This run uses the IHP SG13G2 PDK with a modified .lib file. The gates' delay, capacitance and power values were changed, so the results differ from those of the original IHP SG13G2. The other PDK files (.lef, .gds, wire RC) are unchanged.

File: config.mk
export PLATFORM = ihp-sg13g2
export DESIGN_NAME = flt2int
export DESIGN_NICKNAME = d
export VERILOG_FILES = /design/src/rtl/flt_pkg.sv /design/src/rtl/flt_classify.sv /design/src/rtl/flt2int.sv
export SDC_FILE = /design/constraint.sdc
export NUM_CORES = 1
export LEC_CHECK = 0
export ABC_AREA = 1
export BUFFER_PORTS_ARGS = -buffer_cell sg13g2_buf_4
export CAP_MARGIN = 5
export CORE_MARGIN = 25
export CORE_UTILIZATION = 60
export DETAILED_ROUTE_END_ITERATION = 10
export LIB_FILES = /design/modified/sg13g2_stdcell_typ_1p20V_25C.lib
export PLACE_DENSITY_LB_ADDON = 0.1
export SKIP_CTS_REPAIR_TIMING = 1
export SLEW_MARGIN = 5
export SYNTH_ARGS = -nofsm -noshare
export SYNTH_HDL_FRONTEND = slang
export SYNTH_SLANG_ARGS = --single-unit
File: constraint.sdc
create_clock -name Clk -period 4.79 [get_ports Clk]
set_input_delay 0.958 -clock Clk [delete_from_list [all_inputs] [get_ports Clk]]
set_output_delay 0.958 -clock Clk [all_outputs]
set_load 0.05 [all_outputs]
File: src/rtl/flt_pkg.sv
// flt_pkg: shared types and constants for the half-float to integer converter
package flt_pkg;
  typedef enum logic [1:0] {IDLE, SHIFT, ROUND, FINISH} state_t;
  typedef enum logic [1:0] {C_ZERO, C_RIGHT, C_LEFT, C_SPECIAL} class_t;
  localparam int EXP_W = 5;
  localparam int MANT_W = 10;
  localparam int INT_W = 16;
  localparam int EXP_ALIGN = 25;
  localparam int EXP_HALF = 14;
  localparam int EXP_SAT = 30;
  localparam logic [INT_W-1:0] INT_MAX = 16'h7FFF;
  localparam logic [INT_W-1:0] INT_MIN = 16'h8000;
endpackage

File: src/rtl/flt_classify.sv
// flt_classify: sorts a half float into zero, right/left shift or preset special result
module flt_classify
  import flt_pkg::*;
#(
  parameter int BIAS = 15,
  parameter logic [INT_W-1:0] NAN_VAL = 16'h0000
) (
  input  logic [INT_W-1:0] Flt_in,
  output class_t           cls,
  output logic             dir,
  output logic [3:0]       cnt,
  output logic [INT_W-1:0] preset,
  output logic             ovf
);
  localparam int ALIGN = BIAS + MANT_W;
  logic s;
  logic [EXP_W-1:0] e;
  logic [MANT_W-1:0] m;
  assign {s, e, m} = Flt_in;
  // exponent decides the path; specials carry their final result and overflow flag
  always_comb begin
    cls = C_ZERO;
    dir = 1'b0;
    cnt = '0;
    preset = '0;
    ovf = 1'b0;
    if (int'(e) < EXP_HALF) begin
      cls = C_ZERO;
    end else if (int'(e) < ALIGN) begin
      cls = C_RIGHT;
      cnt = 4'(ALIGN - int'(e));
    end else if (int'(e) < EXP_SAT) begin
      cls = C_LEFT;
      dir = 1'b1;
      cnt = 4'(int'(e) - ALIGN);
    end else begin
      cls = C_SPECIAL;
      preset = (int'(e) == EXP_SAT + 1 && m != '0) ? NAN_VAL : s ? INT_MIN : INT_MAX;
      ovf = !(int'(e) == EXP_SAT && s && m == '0);
    end
  end
endmodule

File: src/rtl/flt2int.sv
// flt2int: sequential half float to int16 converter with round-to-nearest-even and saturation
module flt2int
  import flt_pkg::*;
#(
  parameter int BIAS = 15,
  parameter logic [INT_W-1:0] NAN_VAL = 16'h0000
) (
  input  logic             Clk,
  input  logic             Reset,
  input  logic             Start,
  input  logic [INT_W-1:0] Flt_in,
  output logic [INT_W-1:0] Int_out,
  output logic             Done,
  output logic             Ovf
);
  class_t cls;
  logic dir_c, ovf_c;
  logic [3:0] cnt_c;
  logic [INT_W-1:0] preset;
  state_t state;
  logic s, dir, guard, sticky, ovf_r;
  logic [3:0] cnt;
  logic [INT_W-1:0] mag;
  flt_classify #(.BIAS(BIAS), .NAN_VAL(NAN_VAL)) u_cls (
    .Flt_in(Flt_in),
    .cls(cls),
    .dir(dir_c),
    .cnt(cnt_c),
    .preset(preset),
    .ovf(ovf_c)
  );
  // control FSM and magnitude datapath; specials are stored as an unsigned preset
  always_ff @(posedge Clk) begin
    if (!Reset) begin
      state <= IDLE;
      s <= 1'b0;
      dir <= 1'b0;
      guard <= 1'b0;
      sticky <= 1'b0;
      ovf_r <= 1'b0;
      cnt <= '0;
      mag <= '0;
      Int_out <= '0;
      Done <= 1'b0;
      Ovf <= 1'b0;
    end else begin
      Done <= 1'b0;
      case (state)
        IDLE: if (Start) begin
          s <= Flt_in[INT_W-1] && cls != C_SPECIAL;
          mag <= cls == C_SPECIAL ? preset : cls == C_ZERO ? '0 : INT_W'({1'b1, Flt_in[MANT_W-1:0]});
          cnt <= cnt_c;
          dir <= dir_c;
          guard <= 1'b0;
          sticky <= 1'b0;
          ovf_r <= ovf_c;
          state <= (cls == C_RIGHT || (cls == C_LEFT && cnt_c != '0)) ? SHIFT : cls == C_LEFT ? ROUND : FINISH;
        end
        SHIFT: begin
          if (dir) begin
            mag <= mag << 1;
          end else begin
            sticky <= sticky | guard;
            guard <= mag[0];
            mag <= mag >> 1;
          end
          cnt <= cnt - 4'd1;
          if (cnt == 4'd1) state <= ROUND;
        end
        ROUND: begin
          mag <= mag + INT_W'(guard & (sticky | mag[0]));
          state <= FINISH;
        end
        FINISH: begin
          Int_out <= s ? -mag : mag;
          Done <= 1'b1;
          Ovf <= ovf_r;
          state <= IDLE;
        end
      endcase
    end
  end
endmodule

File: ihp-sg13g2_excerpts/config.mk
# From ihp-sg13g2/config.mk (excerpt)
# A value set with ?= is a default, which the design's own settings replace.
export DONT_USE_CELLS += \
sg13g2_lgcp_1 \
sg13g2_sighold \
sg13g2_slgcp_1 \
sg13g2_dfrbp_2
export MIN_ROUTING_LAYER    ?= Metal2
export MAX_ROUTING_LAYER    ?= Metal5
File: ihp-sg13g2_excerpts/tech.lef
# From ihp-sg13g2/lef/sg13g2_tech.lef (excerpt)
LAYER Metal2
  TYPE ROUTING ;
  DIRECTION VERTICAL ;
  PITCH 0.48 ;
  WIDTH 0.20 ;
END Metal2
LAYER Metal3
  TYPE ROUTING ;
  DIRECTION HORIZONTAL ;
  PITCH 0.42 ;
  WIDTH 0.20 ;
END Metal3
LAYER Metal4
  TYPE ROUTING ;
  DIRECTION VERTICAL ;
  PITCH 0.48 ;
  WIDTH 0.20 ;
END Metal4
LAYER Metal5
  TYPE ROUTING ;
  DIRECTION HORIZONTAL ;
  PITCH 0.42 ;
  WIDTH 0.20 ;
END Metal5
# From ihp-sg13g2/lef/sg13g2_stdcell.lef (excerpt)
SITE CoreSite
  CLASS CORE ;
  SIZE 0.48 BY 3.78 ;
END CoreSite
File: ihp-sg13g2_excerpts/setRC.tcl
# From ihp-sg13g2/setRC.tcl (excerpt)
# Resistance in kohm and capacitance in pF, per um of wire. Final timing uses extracted values instead.
set_layer_rc -layer Metal2 -resistance 2.53519E-03 -capacitance 1.69121E-04
set_layer_rc -layer Metal3 -resistance 1.54329E-03 -capacitance 1.82832E-04
set_layer_rc -layer Metal4 -resistance 6.31424E-04 -capacitance 1.66454E-04
set_layer_rc -layer Metal5 -resistance 6.84051E-04 -capacitance 8.57431E-05
set_wire_rc -signal -resistance 2.07259E-03 -capacitance 1.73072E-04
set_wire_rc -clock -resistance 2.48603E-03 -capacitance 1.44812E-04
File: ihp-sg13g2_excerpts/modified/cells.lib
/* modified .lib: these are not the original PDK's values */
/* An excerpt, not the whole library; the values are the modified ones that the flow read. Cells:
   for some kinds of gate, the type with the most instances after synthesis of run 1. It also covers
   part of the worst setup path after synthesis of run 1. Some of that path's arcs have their delay
   table, with only the index points near the path's slews and loads. Of an arc's conditions, only
   those that set its delay on the path are kept. The other tables are samples, cut to their first
   index points. Other cells, attributes and tables are omitted. */
/* /design/modified/sg13g2_stdcell_typ_1p20V_25C.lib (modified) */
library (sg13g2_stdcell_typ_1p20V_25C) {
  delay_model : table_lookup;
  capacitive_load_unit (1,pf);
  leakage_power_unit : "1pW";
  time_unit : "1ns";
  voltage_unit : "1V";
  input_threshold_pct_fall : 50;
  input_threshold_pct_rise : 50;
  nom_voltage : 1.2;
  output_threshold_pct_fall : 50;
  output_threshold_pct_rise : 50;
  slew_lower_threshold_pct_fall : 20;
  slew_lower_threshold_pct_rise : 20;
  slew_upper_threshold_pct_fall : 80;
  slew_upper_threshold_pct_rise : 80;
  power_lut_template (POWER_7x7ds1) {
    variable_1 : input_transition_time;
    variable_2 : total_output_net_capacitance;
  }
  lu_table_template (TIMING_DELAY_7x7ds1) {
    variable_1 : input_net_transition;
    variable_2 : total_output_net_capacitance;
  }
  power_lut_template (passive_POWER_7x1ds1) {
    variable_1 : input_transition_time;
  }
  cell (sg13g2_a21oi_1) {
    area : 9.072;
    cell_leakage_power : 48.0803;
    pin (Y) {
      direction : "output";
      function : "!((A1*A2)+B1)";
    }
    pin (A1) {
      direction : "input";
      capacitance : 0.00364684;
    }
    pin (A2) {
      direction : "input";
      capacitance : 0.00368988;
    }
    pin (B1) {
      direction : "input";
      capacitance : 0.00348273;
    }
  }
  cell (sg13g2_a221oi_1) {
    area : 14.5152;
    pin (Y) {
      direction : "output";
      function : "!((A1*A2)+(B1*B2)+C1)";
      timing () {
        related_pin : "B1";
        timing_sense : negative_unate;
        timing_type : combinational;
        when : "(A1 * !A2 * B2 * !C1)";
        cell_rise (TIMING_DELAY_7x7ds1) {
          index_1 ("0.0966, 0.174");
          index_2 ("0.001, 0.0234");
          values ( \
            "0.129431, 0.345507", \
            "0.150081, 0.373032" \
          );
        }
      }
    }
    pin (A1) {
      direction : "input";
      capacitance : 0.00358953;
    }
    pin (A2) {
      direction : "input";
      capacitance : 0.00363299;
    }
    pin (B1) {
      direction : "input";
      capacitance : 0.00353868;
    }
    pin (B2) {
      direction : "input";
      capacitance : 0.00365491;
    }
    pin (C1) {
      direction : "input";
      capacitance : 0.00345564;
    }
  }
  cell (sg13g2_and3_1) {
    area : 12.7008;
    cell_leakage_power : 76.2642;
    pin (X) {
      direction : "output";
      function : "(A*B*C)";
      timing () {
        related_pin : "A";
        timing_sense : positive_unate;
        timing_type : combinational;
        cell_rise (TIMING_DELAY_7x7ds1) {
          index_1 ("0.0186, 0.0966");
          index_2 ("0.001, 0.0234");
          values ( \
            "0.121366, 0.223436", \
            "0.164295, 0.267054" \
          );
        }
      }
    }
    pin (A) {
      direction : "input";
      capacitance : 0.00286536;
    }
    pin (B) {
      direction : "input";
      capacitance : 0.00284128;
    }
    pin (C) {
      direction : "input";
      capacitance : 0.0028504;
    }
  }
  cell (sg13g2_buf_1) {
    area : 7.2576;
    cell_leakage_power : 98.1821;
    pin (X) {
      direction : "output";
      function : "A";
      timing () {
        related_pin : "A";
        timing_sense : positive_unate;
        timing_type : combinational;
        cell_rise (TIMING_DELAY_7x7ds1) {
          index_1 ("0.0186, 0.0966, 0.174");
          index_2 ("0.001, 0.0234, 0.039");
          values ( \
            "0.0790244, 0.183351, 0.252637", \
            "0.131929, 0.237273, 0.306671", \
            "0.165023, 0.271539, 0.340805" \
          );
        }
      }
    }
    pin (A) {
      direction : "input";
      capacitance : 0.00314611;
    }
  }
  cell (sg13g2_dfrbpq_1) {
    area : 48.9888;
    cell_leakage_power : 234.837;
    pin (Q) {
      direction : "output";
      function : "IQ";
      timing () {
        related_pin : "CLK";
        timing_sense : non_unate;
        timing_type : rising_edge;
        cell_rise (TIMING_DELAY_7x7ds1) {
          index_1 ("0.0186, 0.0966, 0.174");
          index_2 ("0.001, 0.0234");
          values ( \
            "0.267294, 0.378861", \
            "0.33154, 0.44409", \
            "0.375434, 0.487777" \
          );
        }
      }
    }
    pin (CLK) {
      direction : "input";
      capacitance : 0.00362828;
      internal_power () {
        rise_power (passive_POWER_7x1ds1) {
          index_1 ("0.0186, 0.0966, 0.174");
          values ( \
            "0.0115991, 0.0111935, 0.0112212" \
          );
        }
      }
    }
    pin (D) {
      direction : "input";
      capacitance : 0.0018597;
    }
    pin (RESET_B) {
      direction : "input";
      capacitance : 0.00666352;
    }
    ff (IQ,IQN) {
      clear : "RESET_B'";
      clocked_on : "CLK";
      next_state : "D";
    }
  }
  cell (sg13g2_inv_1) {
    area : 5.4432;
    cell_leakage_power : 43.4722;
    pin (Y) {
      direction : "output";
      function : "!(A)";
      timing () {
        related_pin : "A";
        timing_sense : negative_unate;
        timing_type : combinational;
        cell_fall (TIMING_DELAY_7x7ds1) {
          index_1 ("0.0186, 0.0966, 0.174");
          index_2 ("0.001, 0.0234");
          values ( \
            "0.0332059, 0.120487", \
            "0.0662726, 0.196809", \
            "0.0841794, 0.253665" \
          );
        }
      }
    }
    pin (A) {
      direction : "input";
      capacitance : 0.00398576;
    }
  }
  cell (sg13g2_nand2_1) {
    area : 7.2576;
    cell_leakage_power : 53.6221;
    pin (Y) {
      direction : "output";
      function : "!(A*B)";
      timing () {
        related_pin : "A";
        timing_sense : negative_unate;
        timing_type : combinational;
        cell_fall (TIMING_DELAY_7x7ds1) {
          index_1 ("0.0966, 0.174, 0.3294");
          index_2 ("0.001, 0.0234");
          values ( \
            "0.0698692, 0.218591", \
            "0.08682, 0.265581", \
            "0.110001, 0.339445" \
          );
        }
      }
      internal_power () {
        related_pin : "B";
        rise_power (POWER_7x7ds1) {
          index_1 ("0.0186, 0.0966");
          index_2 ("0.001, 0.0234");
          values ( \
            "0.00168797, 0.00181564", \
            "0.00155596, 0.00169785" \
          );
        }
      }
    }
    pin (A) {
      direction : "input";
      capacitance : 0.00331882;
    }
    pin (B) {
      direction : "input";
      capacitance : 0.00342484;
    }
  }
  cell (sg13g2_nor2_1) {
    area : 7.2576;
    cell_leakage_power : 41.4618;
    pin (Y) {
      direction : "output";
      function : "!(A+B)";
      timing () {
        related_pin : "A";
        timing_sense : negative_unate;
        timing_type : combinational;
        cell_rise (TIMING_DELAY_7x7ds1) {
          index_1 ("0.0186, 0.0966");
          index_2 ("0.001, 0.0234");
          values ( \
            "0.04027, 0.166", \
            "0.0629862, 0.195878" \
          );
        }
      }
      timing () {
        related_pin : "B";
        timing_sense : negative_unate;
        timing_type : combinational;
        cell_rise (TIMING_DELAY_7x7ds1) {
          index_1 ("0.0966, 0.174");
          index_2 ("0.001, 0.0234");
          values ( \
            "0.0559856, 0.19506", \
            "0.0678472, 0.226991" \
          );
        }
      }
      internal_power () {
        related_pin : "B";
        rise_power (POWER_7x7ds1) {
          index_1 ("0.0186, 0.0966");
          index_2 ("0.001, 0.0234");
          values ( \
            "0.00201821, 0.00239569", \
            "0.00194284, 0.00216684" \
          );
        }
      }
    }
    pin (A) {
      direction : "input";
      capacitance : 0.0040441;
    }
    pin (B) {
      direction : "input";
      capacitance : 0.00388235;
    }
  }
  cell (sg13g2_nor3_1) {
    area : 9.072;
    pin (Y) {
      direction : "output";
      function : "!(A+B+C)";
      timing () {
        related_pin : "A";
        timing_sense : negative_unate;
        timing_type : combinational;
        cell_rise (TIMING_DELAY_7x7ds1) {
          index_1 ("0.0186, 0.0966");
          index_2 ("0.001, 0.0234");
          values ( \
            "0.0736959, 0.264578", \
            "0.0982464, 0.290865" \
          );
        }
      }
    }
    pin (A) {
      direction : "input";
      capacitance : 0.0040046;
    }
    pin (B) {
      direction : "input";
      capacitance : 0.00401961;
    }
    pin (C) {
      direction : "input";
      capacitance : 0.00385535;
    }
  }
  cell (sg13g2_o21ai_1) {
    area : 9.072;
    cell_leakage_power : 69.652;
    pin (Y) {
      direction : "output";
      function : "!((A1+A2)*B1)";
      timing () {
        related_pin : "A1";
        timing_sense : negative_unate;
        timing_type : combinational;
        cell_rise (TIMING_DELAY_7x7ds1) {
          index_1 ("0.0186, 0.0966");
          index_2 ("0.001, 0.0234, 0.039");
          values ( \
            "0.0614942, 0.205737, 0.304505", \
            "0.0877204, 0.235549, 0.334578" \
          );
        }
      }
    }
    pin (A1) {
      direction : "input";
      capacitance : 0.00364127;
    }
    pin (A2) {
      direction : "input";
      capacitance : 0.00360785;
    }
    pin (B1) {
      direction : "input";
      capacitance : 0.0034664;
    }
  }
  cell (sg13g2_tiehi) {
    area : 7.2576;
    cell_leakage_power : 36.5816;
    pin (L_HI) {
      direction : "output";
      function : "1";
    }
  }
  cell (sg13g2_xnor2_1) {
    area : 14.5152;
    cell_leakage_power : 124.651;
    pin (Y) {
      direction : "output";
      function : "!(A^B)";
      timing () {
        related_pin : "A";
        timing_sense : non_unate;
        timing_type : combinational;
        cell_rise (TIMING_DELAY_7x7ds1) {
          index_1 ("0.0186, 0.0966");
          index_2 ("0.001, 0.0234");
          values ( \
            "0.0549401, 0.188279", \
            "0.0827572, 0.220769" \
          );
        }
      }
    }
    pin (A) {
      direction : "input";
      capacitance : 0.00685858;
    }
    pin (B) {
      direction : "input";
      capacitance : 0.00620774;
    }
  }
}
Results with the modified .lib:
Use of the excerpt's cells after synthesis of run 1:

Instances and area
* nor2_1: count 59, area of all instances 428.2 um^2
* nand2_1: count 52, area of all instances 377.4 um^2
* dfrbpq_1: count 45, area of all instances 2204.5 um^2
* inv_1: count 45, area of all instances 244.9 um^2
* o21ai_1: count 35, area of all instances 317.5 um^2
* a21oi_1: count 30, area of all instances 272.2 um^2
* nor3_1: count 22, area of all instances 199.6 um^2
* a221oi_1: count 18, area of all instances 261.3 um^2
* xnor2_1: count 15, area of all instances 217.7 um^2
* buf_1: count 11, area of all instances 79.8 um^2
* and3_1: count 1, area of all instances 12.7 um^2
* tiehi: count 1, area of all instances 7.3 um^2
* types not in the excerpt (12): count 52, area of all instances 550.8 um^2
* total: count 386, area of all instances 5173.9 um^2

Cell delays on the worst setup path before layout of run 1:

No wires, ideal clock.

* kind: input -> register
* arrival at the input port: 0.9580 ns

Arc by arc
* inv_1: arc A to Y, edges rise to fall, input transition 0.0000 ns, fanout 2, output load 0.0082 pF, cell delay 0.0499 ns
* nor2_1: arc A to Y, edges fall to rise, input transition 0.0461 ns, fanout 2, output load 0.0078 pF, cell delay 0.0872 ns
* inv_1: arc A to Y, edges rise to fall, input transition 0.0826 ns, fanout 4, output load 0.0146 pF, cell delay 0.1350 ns
* nor2_1: arc B to Y, edges fall to rise, input transition 0.1025 ns, fanout 4, output load 0.0159 pF, cell delay 0.1503 ns
* inv_1: arc A to Y, edges rise to fall, input transition 0.1487 ns, fanout 1, output load 0.0041 pF, cell delay 0.0997 ns
* nor3_1: arc A to Y, edges fall to rise, input transition 0.0700 ns, fanout 2, output load 0.0069 pF, cell delay 0.1404 ns
* nand2_1: arc A to Y, edges rise to fall, input transition 0.1230 ns, fanout 1, output load 0.0063 pF, cell delay 0.1134 ns
* nand2_2: arc A to Y, edges fall to rise, input transition 0.0865 ns, fanout 10, output load 0.0385 pF, cell delay 0.1425 ns
* inv_1: arc A to Y, edges rise to fall, input transition 0.1299 ns, fanout 6, output load 0.0213 pF, cell delay 0.2074 ns
* a221oi_1: arc B1 to Y, edges fall to rise, input transition 0.1522 ns, fanout 1, output load 0.0018 pF, cell delay 0.1526 ns

* arrival: 2.2366 ns
* data required time: 4.5428 ns
* setup slack: 2.3062 ns

Results with the modified .lib:
==> metrics.cfg, run 1 <==
[global_routing]
antenna_found_initial = 0
grt_pass1_wl_um = 17000
grt_overflow = 0
grt_pass1_vias = 2785
grtUsageTotal_pct = 7.37
grt_max_degree = 9

[sta]
fanout_violations = 0
fin_crit_ns = 2.83
tightest_slew_ns = 0.446
max_freq_mhz = 353
drv_slew = 0
setup_viol = 0
slew_headroom_pct = 82.2
hold_viol_final = 0
fin_crit_sh_pct = 59.1
tns_ns = 0
fin_worst_skew_ns = 0.0112
rsz0062_at_grt = no

[cts]
clk_pin_slew_ns = 0.08
cts-htree-levels = 3
cts_buffers = 9
clk_latency_ns = 0.43
clock-root-buffer = buf_4
cts_max_path_buffers = 2
clock-sinks = 45
cts_tree = done

[finish]
mostFrequentLayoutCell = nor2_1
antennaDiodeCount = 0
mostFrequentLayoutCells = 59 x nor2_1, 52 x nand2_1, 48 x inv_1
syn2layout_area_growth_pct = 20.1
nNetsFinal = 503
drive_gt1_share_pct = 11.1

[yosys]
synth_cells = 386
synth_top_cell_area_share_pct = 42.6
ys_ff_latch = 45
synth_cell_types = 24
synth_area_um2 = 5170
synth_top_area_cell = dfrbpq_1
syn_avg_cell_area_um2 = 13.4
synth-seq-area-share_pct = 42.6
synthTopCellsByArea = dfrbpq_1 43%, nor2_1 8.3%, nand2_1 7.3%, o21ai_1 6.1%, a21oi_1 5.3%
ys_warn_count = 1

[place]
gp_congestion = 0.504
dp_hpwl_um = 8390
portBuffers = 36

[worst_setup_path]
cp_cell_sequence = nand2_2, nor3_2, nand3_1, nor3_2, nand3_1, nor3_2, nand3_1, inv_1, nor2_1, nor3_1, nor3_1, nor2_1
cp_data_required_time_ns = 5.01
r2r_setup_slack_ns = 1.96
reg2reg_from = mag[0]$_SDFFE_PN0P_
path_delay_family = simple AND/OR/NAND/NOR gates
worst_setup_path_start_kind = flop
crit_buf_inv = 1
cp_slowest_cell = dfrbpq_1
endpoint_kind = flop
worst-path-stages = 12
critPathMaxFanout = 7
cpPeakStageDelay_ns = 0.50
reg2regPathDepth = 12
worst-endpoint-arrival_ns = 3.06
critPathKind = reg -> reg
worst_r2r_endpoint = mag[13]$_SDFFE_PN0P_

[die]
core_area_um2 = 8360
dieWidth_um = 143
dieHeight_um = 143
io_pins = 37
tap_cells = 0
start_util_pct = 61.9
rows = 24
die_area_um2 = 20400

[run]
maxCapViolCount = 0

[route]
ant_nets = 0
drtIter0Drc = 247
vias = 2827
wirelength_um = 10400
dr.pass1.iters = 5
routedWlPerCell_um = 21.5
drc = 0
vias_per_cell = 5.83

[min_path]
hold_depth = 2
hp-class = reg -> reg
hp-start = sticky$_SDFFE_PN0P_
worstHoldEndpoint = sticky$_SDFFE_PN0P_

[power_and_ir_drop]
power_w = 0.00110
ir_drop_v = 0.00147
pwr_density_cell_nw_per_um2 = 177
power.leakage_nw = 100

[run_status]
status = finished, final reports clean

## report_power, final
part / internal, W / switching [W] / total (W)
logic: 0.0000847 / 0.000206 / 0.000291
clock network: 0.0000597 / 0.000101 / 0.000161
registers: 0.000607 / 0.0000429 / 0.000650
## sequential cells by signal (all words and copies together) (netlist names)
register,flops
Int_out,16
mag,16
cnt,4
state,2
Done,1
Ovf,1
dir,1
guard,1
ovf_r,1
s,1
sticky,1
## metrics by stage
step | hold WS (ns) | worst slack, ns | cells | instance area [µm²] | util [%]
6_report | 0.490 | 1.96 | 485 | 6210 | 74.3
5_1_grt | 0.532 | 1.70 | 485 | 6210 | 74.3
4_1_cts | 0.492 | 2.00 | 485 | 6210 | 74.3
3_5_place_dp | 0.450 | 1.84 | 473 | 6070 | 72.5
3_3_place_gp | 0.445 | 1.95 | 473 | 6070 | 72.5
2_1_floorplan | 0.430 | 2.31 | 430 | 5490 | -
## final cells by class
cell class | instances | area [µm²]
sequential | 45 | 2200
timing repair buffer | 55 | 660
fill | 412 | 2150
inverter | 48 | 274
clock buffer | 9 | 131
tie | 45 | 327
multi-input combinational | 280 | 2600
clock inverter | 3 | 16.3
## cells in the mapped netlist (all sizes together)
| cell | number |
|---|---|
| tiehi | 1 |
| nand4 | 1 |
| and3 | 1 |
| dfrbpq | 45 |
| o21ai | 35 |
| buf | 12 |
| a221oi | 18 |
| nand2 | 54 |
| nor2 | 59 |
| nand3 | 6 |
| and2 | 1 |
| nand2b | 3 |
| a22oi | 20 |
| nor4 | 4 |
| nor2b | 7 |
| nor3 | 26 |
| a21oi | 30 |
| inv | 48 |
| xnor2 | 15 |
## cell families after synthesis
| logic type | count (synthesis) | synth area share, % |
|---|---|---|
| xor gates and xnor gates | 15 | 4.21 |
| AOI/OAI and AO/OA | 103 | 20.6 |
| buffers and inverters | 60 | 7.01 |
| and+or+nand+nor | 162 | 25.4 |
| other | 1 | 0.140 |
| DFF | 45 | 42.6 |
## worst register-to-register path, delay by kind of cell (launching register included)
kind / cells / stage delay, ns
flip-flops: 1 / 0.50
AND/OR/NAND/NOR: 11 / 1.95
buffers and inverters: 1 / 0.18
## routing by layer
layer   share of wire [%]  routed length, µm  global-route usage [%]  up-vias
Metal5               0.29                 30                       0        -
Metal4                5.7                596                       0        2
Metal3                 44               4620                    11.5      100
Metal2                 50               5200                    18.8     1217
Metal1                  -                  -                       -     1508
## worst max-delay path by stage
stage,startpoint,endpoint
after global routing,mag[0]$_SDFFE_PN0P_,mag[13]$_SDFFE_PN0P_
after floorplan,Flt_in[13],mag[0]$_SDFFE_PN0P_
after CTS,mag[0]$_SDFFE_PN0P_,mag[13]$_SDFFE_PN0P_
after global placement,Flt_in[11],mag[6]$_SDFFE_PN0P_
final,mag[0]$_SDFFE_PN0P_,mag[13]$_SDFFE_PN0P_
after detailed placement,Flt_in[11],mag[3]$_SDFFE_PN0P_
Power figures use the tool's default switching activity.
==> run 2, diff against run 1 <==
Settings changed: CORE_UTILIZATION 60 to 53.
Clock period 4.79 ns to 2.5 ns, I/O delays scaled along.
Results with the modified .lib:
==> run 2 against run 1 <==
Effect of this change: fmax increased by 22%; global-route usage is 0.48 points lower; sequential share of layout area is 0.66 points lower; largest power group unchanged; power rose by 94%; via count is 4.0% higher; utilization decreased by 5.7 points; register-to-register slack got worse by 1.8 ns; clock power grew 88%; highest routed layer unchanged; final area grew 2.2%.
==> metrics.cfg, run 2 (synthesis results as in run 1) <==
[sta]
max_freq_mhz = 432  ; was 353 MHz
tightest_slew_ns = 0.358  ; was 0.446 ns
rsz0062_at_grt = yes  ; was no
slew_headroom_pct = 85.7  ; was 82.2%
fin_crit_ns = 2.32  ; was 2.83 ns
fanout_violations = 0  ; unchanged
drv_slew = 0  ; unchanged
fin_worst_skew_ns = 0.00476  ; was 0.0112 ns
setup_viol = 0  ; unchanged
setup_ws_ns = 0.185  ; was 1.96 ns
hold_viol_final = 0  ; unchanged
fin_crit_sh_pct = 92.6  ; was 59.1%

[worst_setup_path]
critPathKind = reg -> reg  ; unchanged
cp_slowest_cell = dfrbpq_2  ; was dfrbpq_1
worst_setup_path_start_kind = flop  ; unchanged
endpoint_kind = flop  ; unchanged
reg2regPathDepth = 12  ; unchanged
path_delay_family = simple AND/OR/NAND/NOR gates  ; unchanged
crit_buf_inv = 2  ; was 1
cp_cell_sequence = inv_4, nor3_2, nand3_1, nor3_2, nand3_1, nor3_2, nand3_1, inv_1, nor2_1, nor3_1, nor3_1, nor2_1  ; was nand2_2, nor3_2, nand3_1, nor3_2, nand3_1, nor3_2, nand3_1, inv_1, nor2_1, nor3_1, nor3_1, nor2_1
worst-path-stages = 12  ; unchanged
cpPeakStageDelay_ns = 0.43  ; was 0.50 ns
worst-endpoint-arrival_ns = 2.56  ; was 3.06 ns
critPathMaxFanout = 7  ; unchanged
cp_data_required_time_ns = 2.75  ; was 5.01 ns

[finish]
drive_gt1_share_pct = 12.2  ; was 11.1%
mostFrequentLayoutCells = 59 x nor2_1, 51 x nand2_1, 48 x inv_1  ; was 59 x nor2_1, 52 x nand2_1, 48 x inv_1
fin_util_pct = 68.6  ; was 74.3%
nFillCells = 485  ; was 412
mostFrequentLayoutCell = nor2_1  ; unchanged
final_area_um2 = 6350  ; was 6210 µm²
nNetsFinal = 518  ; was 503
reg_top3 = Int_out x16, mag x16, cnt x4  ; unchanged
seqCellArea_um2 = 2210  ; was 2200 µm²
syn2layout_area_growth_pct = 22.7  ; was 20.1%
antennaDiodeCount = 0  ; unchanged
multi_input_area_um2 = 2610  ; was 2600 µm²
stdcell_count = 500  ; was 485

[die]
die_area_um2 = 22100  ; was 20400 µm²
rows = 25  ; was 24
tap_cells = 0  ; unchanged
dieHeight_um = 149  ; was 143 µm
core_area_um2 = 9250  ; was 8360 µm²
io_pins = 37  ; unchanged
start_util_pct = 55.9  ; was 61.9%
dieWidth_um = 149  ; was 143 µm

[global_routing]
grt_pass1_wl_um = 17200  ; was 17000 µm
antenna_found_initial = 0  ; unchanged
grt_pass1_vias = 2808  ; was 2785
grtUsageTotal_pct = 6.89  ; was 7.37%
grt_overflow = 0  ; unchanged
grt_max_degree = 9  ; unchanged

[route]
drtIter0Drc = 295  ; was 247
routedWlPerCell_um = 21.7  ; was 21.5 µm
dr.pass1.iters = 5  ; unchanged
drc = 0  ; unchanged
vias_per_cell = 5.88  ; was 5.83
vias = 2940  ; was 2827
wirelength_um = 10800  ; was 10400 µm
ant_nets = 0  ; unchanged

[cts]
clock-root-buffer = buf_4  ; unchanged
cts-htree-levels = 3  ; unchanged
cts_max_path_buffers = 2  ; unchanged
cts_tree = done  ; unchanged
cts_buffers = 9  ; unchanged
clk_pin_slew_ns = 0.08  ; about the same
clock-sinks = 45  ; unchanged
clk_latency_ns = 0.44  ; was 0.43 ns

[power_and_ir_drop]
ir_drop_v = 0.00427  ; was 0.00147 V
pwr_density_cell_nw_per_um2 = 336  ; was 177 nW/µm²
power.leakage_nw = 130  ; was 100 nW

[place]
gp_congestion = 0.518  ; was 0.504
dp_hpwl_um = 8830  ; was 8390 µm
portBuffers = 36  ; unchanged
dp_slack_ns = 0.0585  ; was 1.84 ns
place_inst = 488  ; was 473
placed_cell_area_um2 = 6180  ; was 6070 µm²

[run_status]
status = finished, final reports clean  ; unchanged

[min_path]
hold_depth = 3  ; was 2
hp-class = in -> reg  ; was reg -> reg

[run]
maxCapViolCount = 0  ; unchanged

run 2: final cells by class:
class,instances,area share (%)
Multi-Input combinational cell,280,41.1
Sequential cell,45,34.8
Timing Repair Buffer,70,12.2
Tie cell,45,5.14
Inverter,48,4.37
Clock buffer,9,2.06
Clock inverter,3,0.257
run 2: through the flow:
stage          setup TNS, ns  hold slack, ns  power (W)
2_1_floorplan              0           0.430    0.00166
3_3_place_gp               0           0.452    0.00183
3_5_place_dp               0           0.460    0.00184
4_1_cts                    0           0.316    0.00213
5_1_grt             -0.00558           0.302    0.00224
6_report                   0           0.334    0.00213
run 2: worst paths after layout:
kind         slack (ns)                 from                      end
min                0.33                Reset  Int_out[0]$_SDFFE_PN0P_
min reg2reg        0.50  sticky$_SDFFE_PN0P_      sticky$_SDFFE_PN0P_
max reg2reg        0.18  mag[1]$_SDFFE_PN0P_     mag[13]$_SDFFE_PN0P_
max                0.18  mag[1]$_SDFFE_PN0P_     mag[13]$_SDFFE_PN0P_
run 2: layer usage:
layer,wire [µm],track usage [%]
Metal5,99,0
Metal4,604,0
Metal3,4370,10.1
Metal2,5770,18.5
run 2: power by group:
group	total, W	internal, W	switching [W]
Sequential	0.00125	0.00117	0.0000797
Clock	0.000302	0.000114	0.000187
Combinational	0.000584	0.000174	0.000409
Total	0.00213	0.00146	0.000677
run 2: worst register-to-register path: cells and delay by family, from the launching register on:
family | cells | stage delay (ns)
buf+inv | 2 | 0.30
flops | 1 | 0.43
simple gates | 10 | 1.39
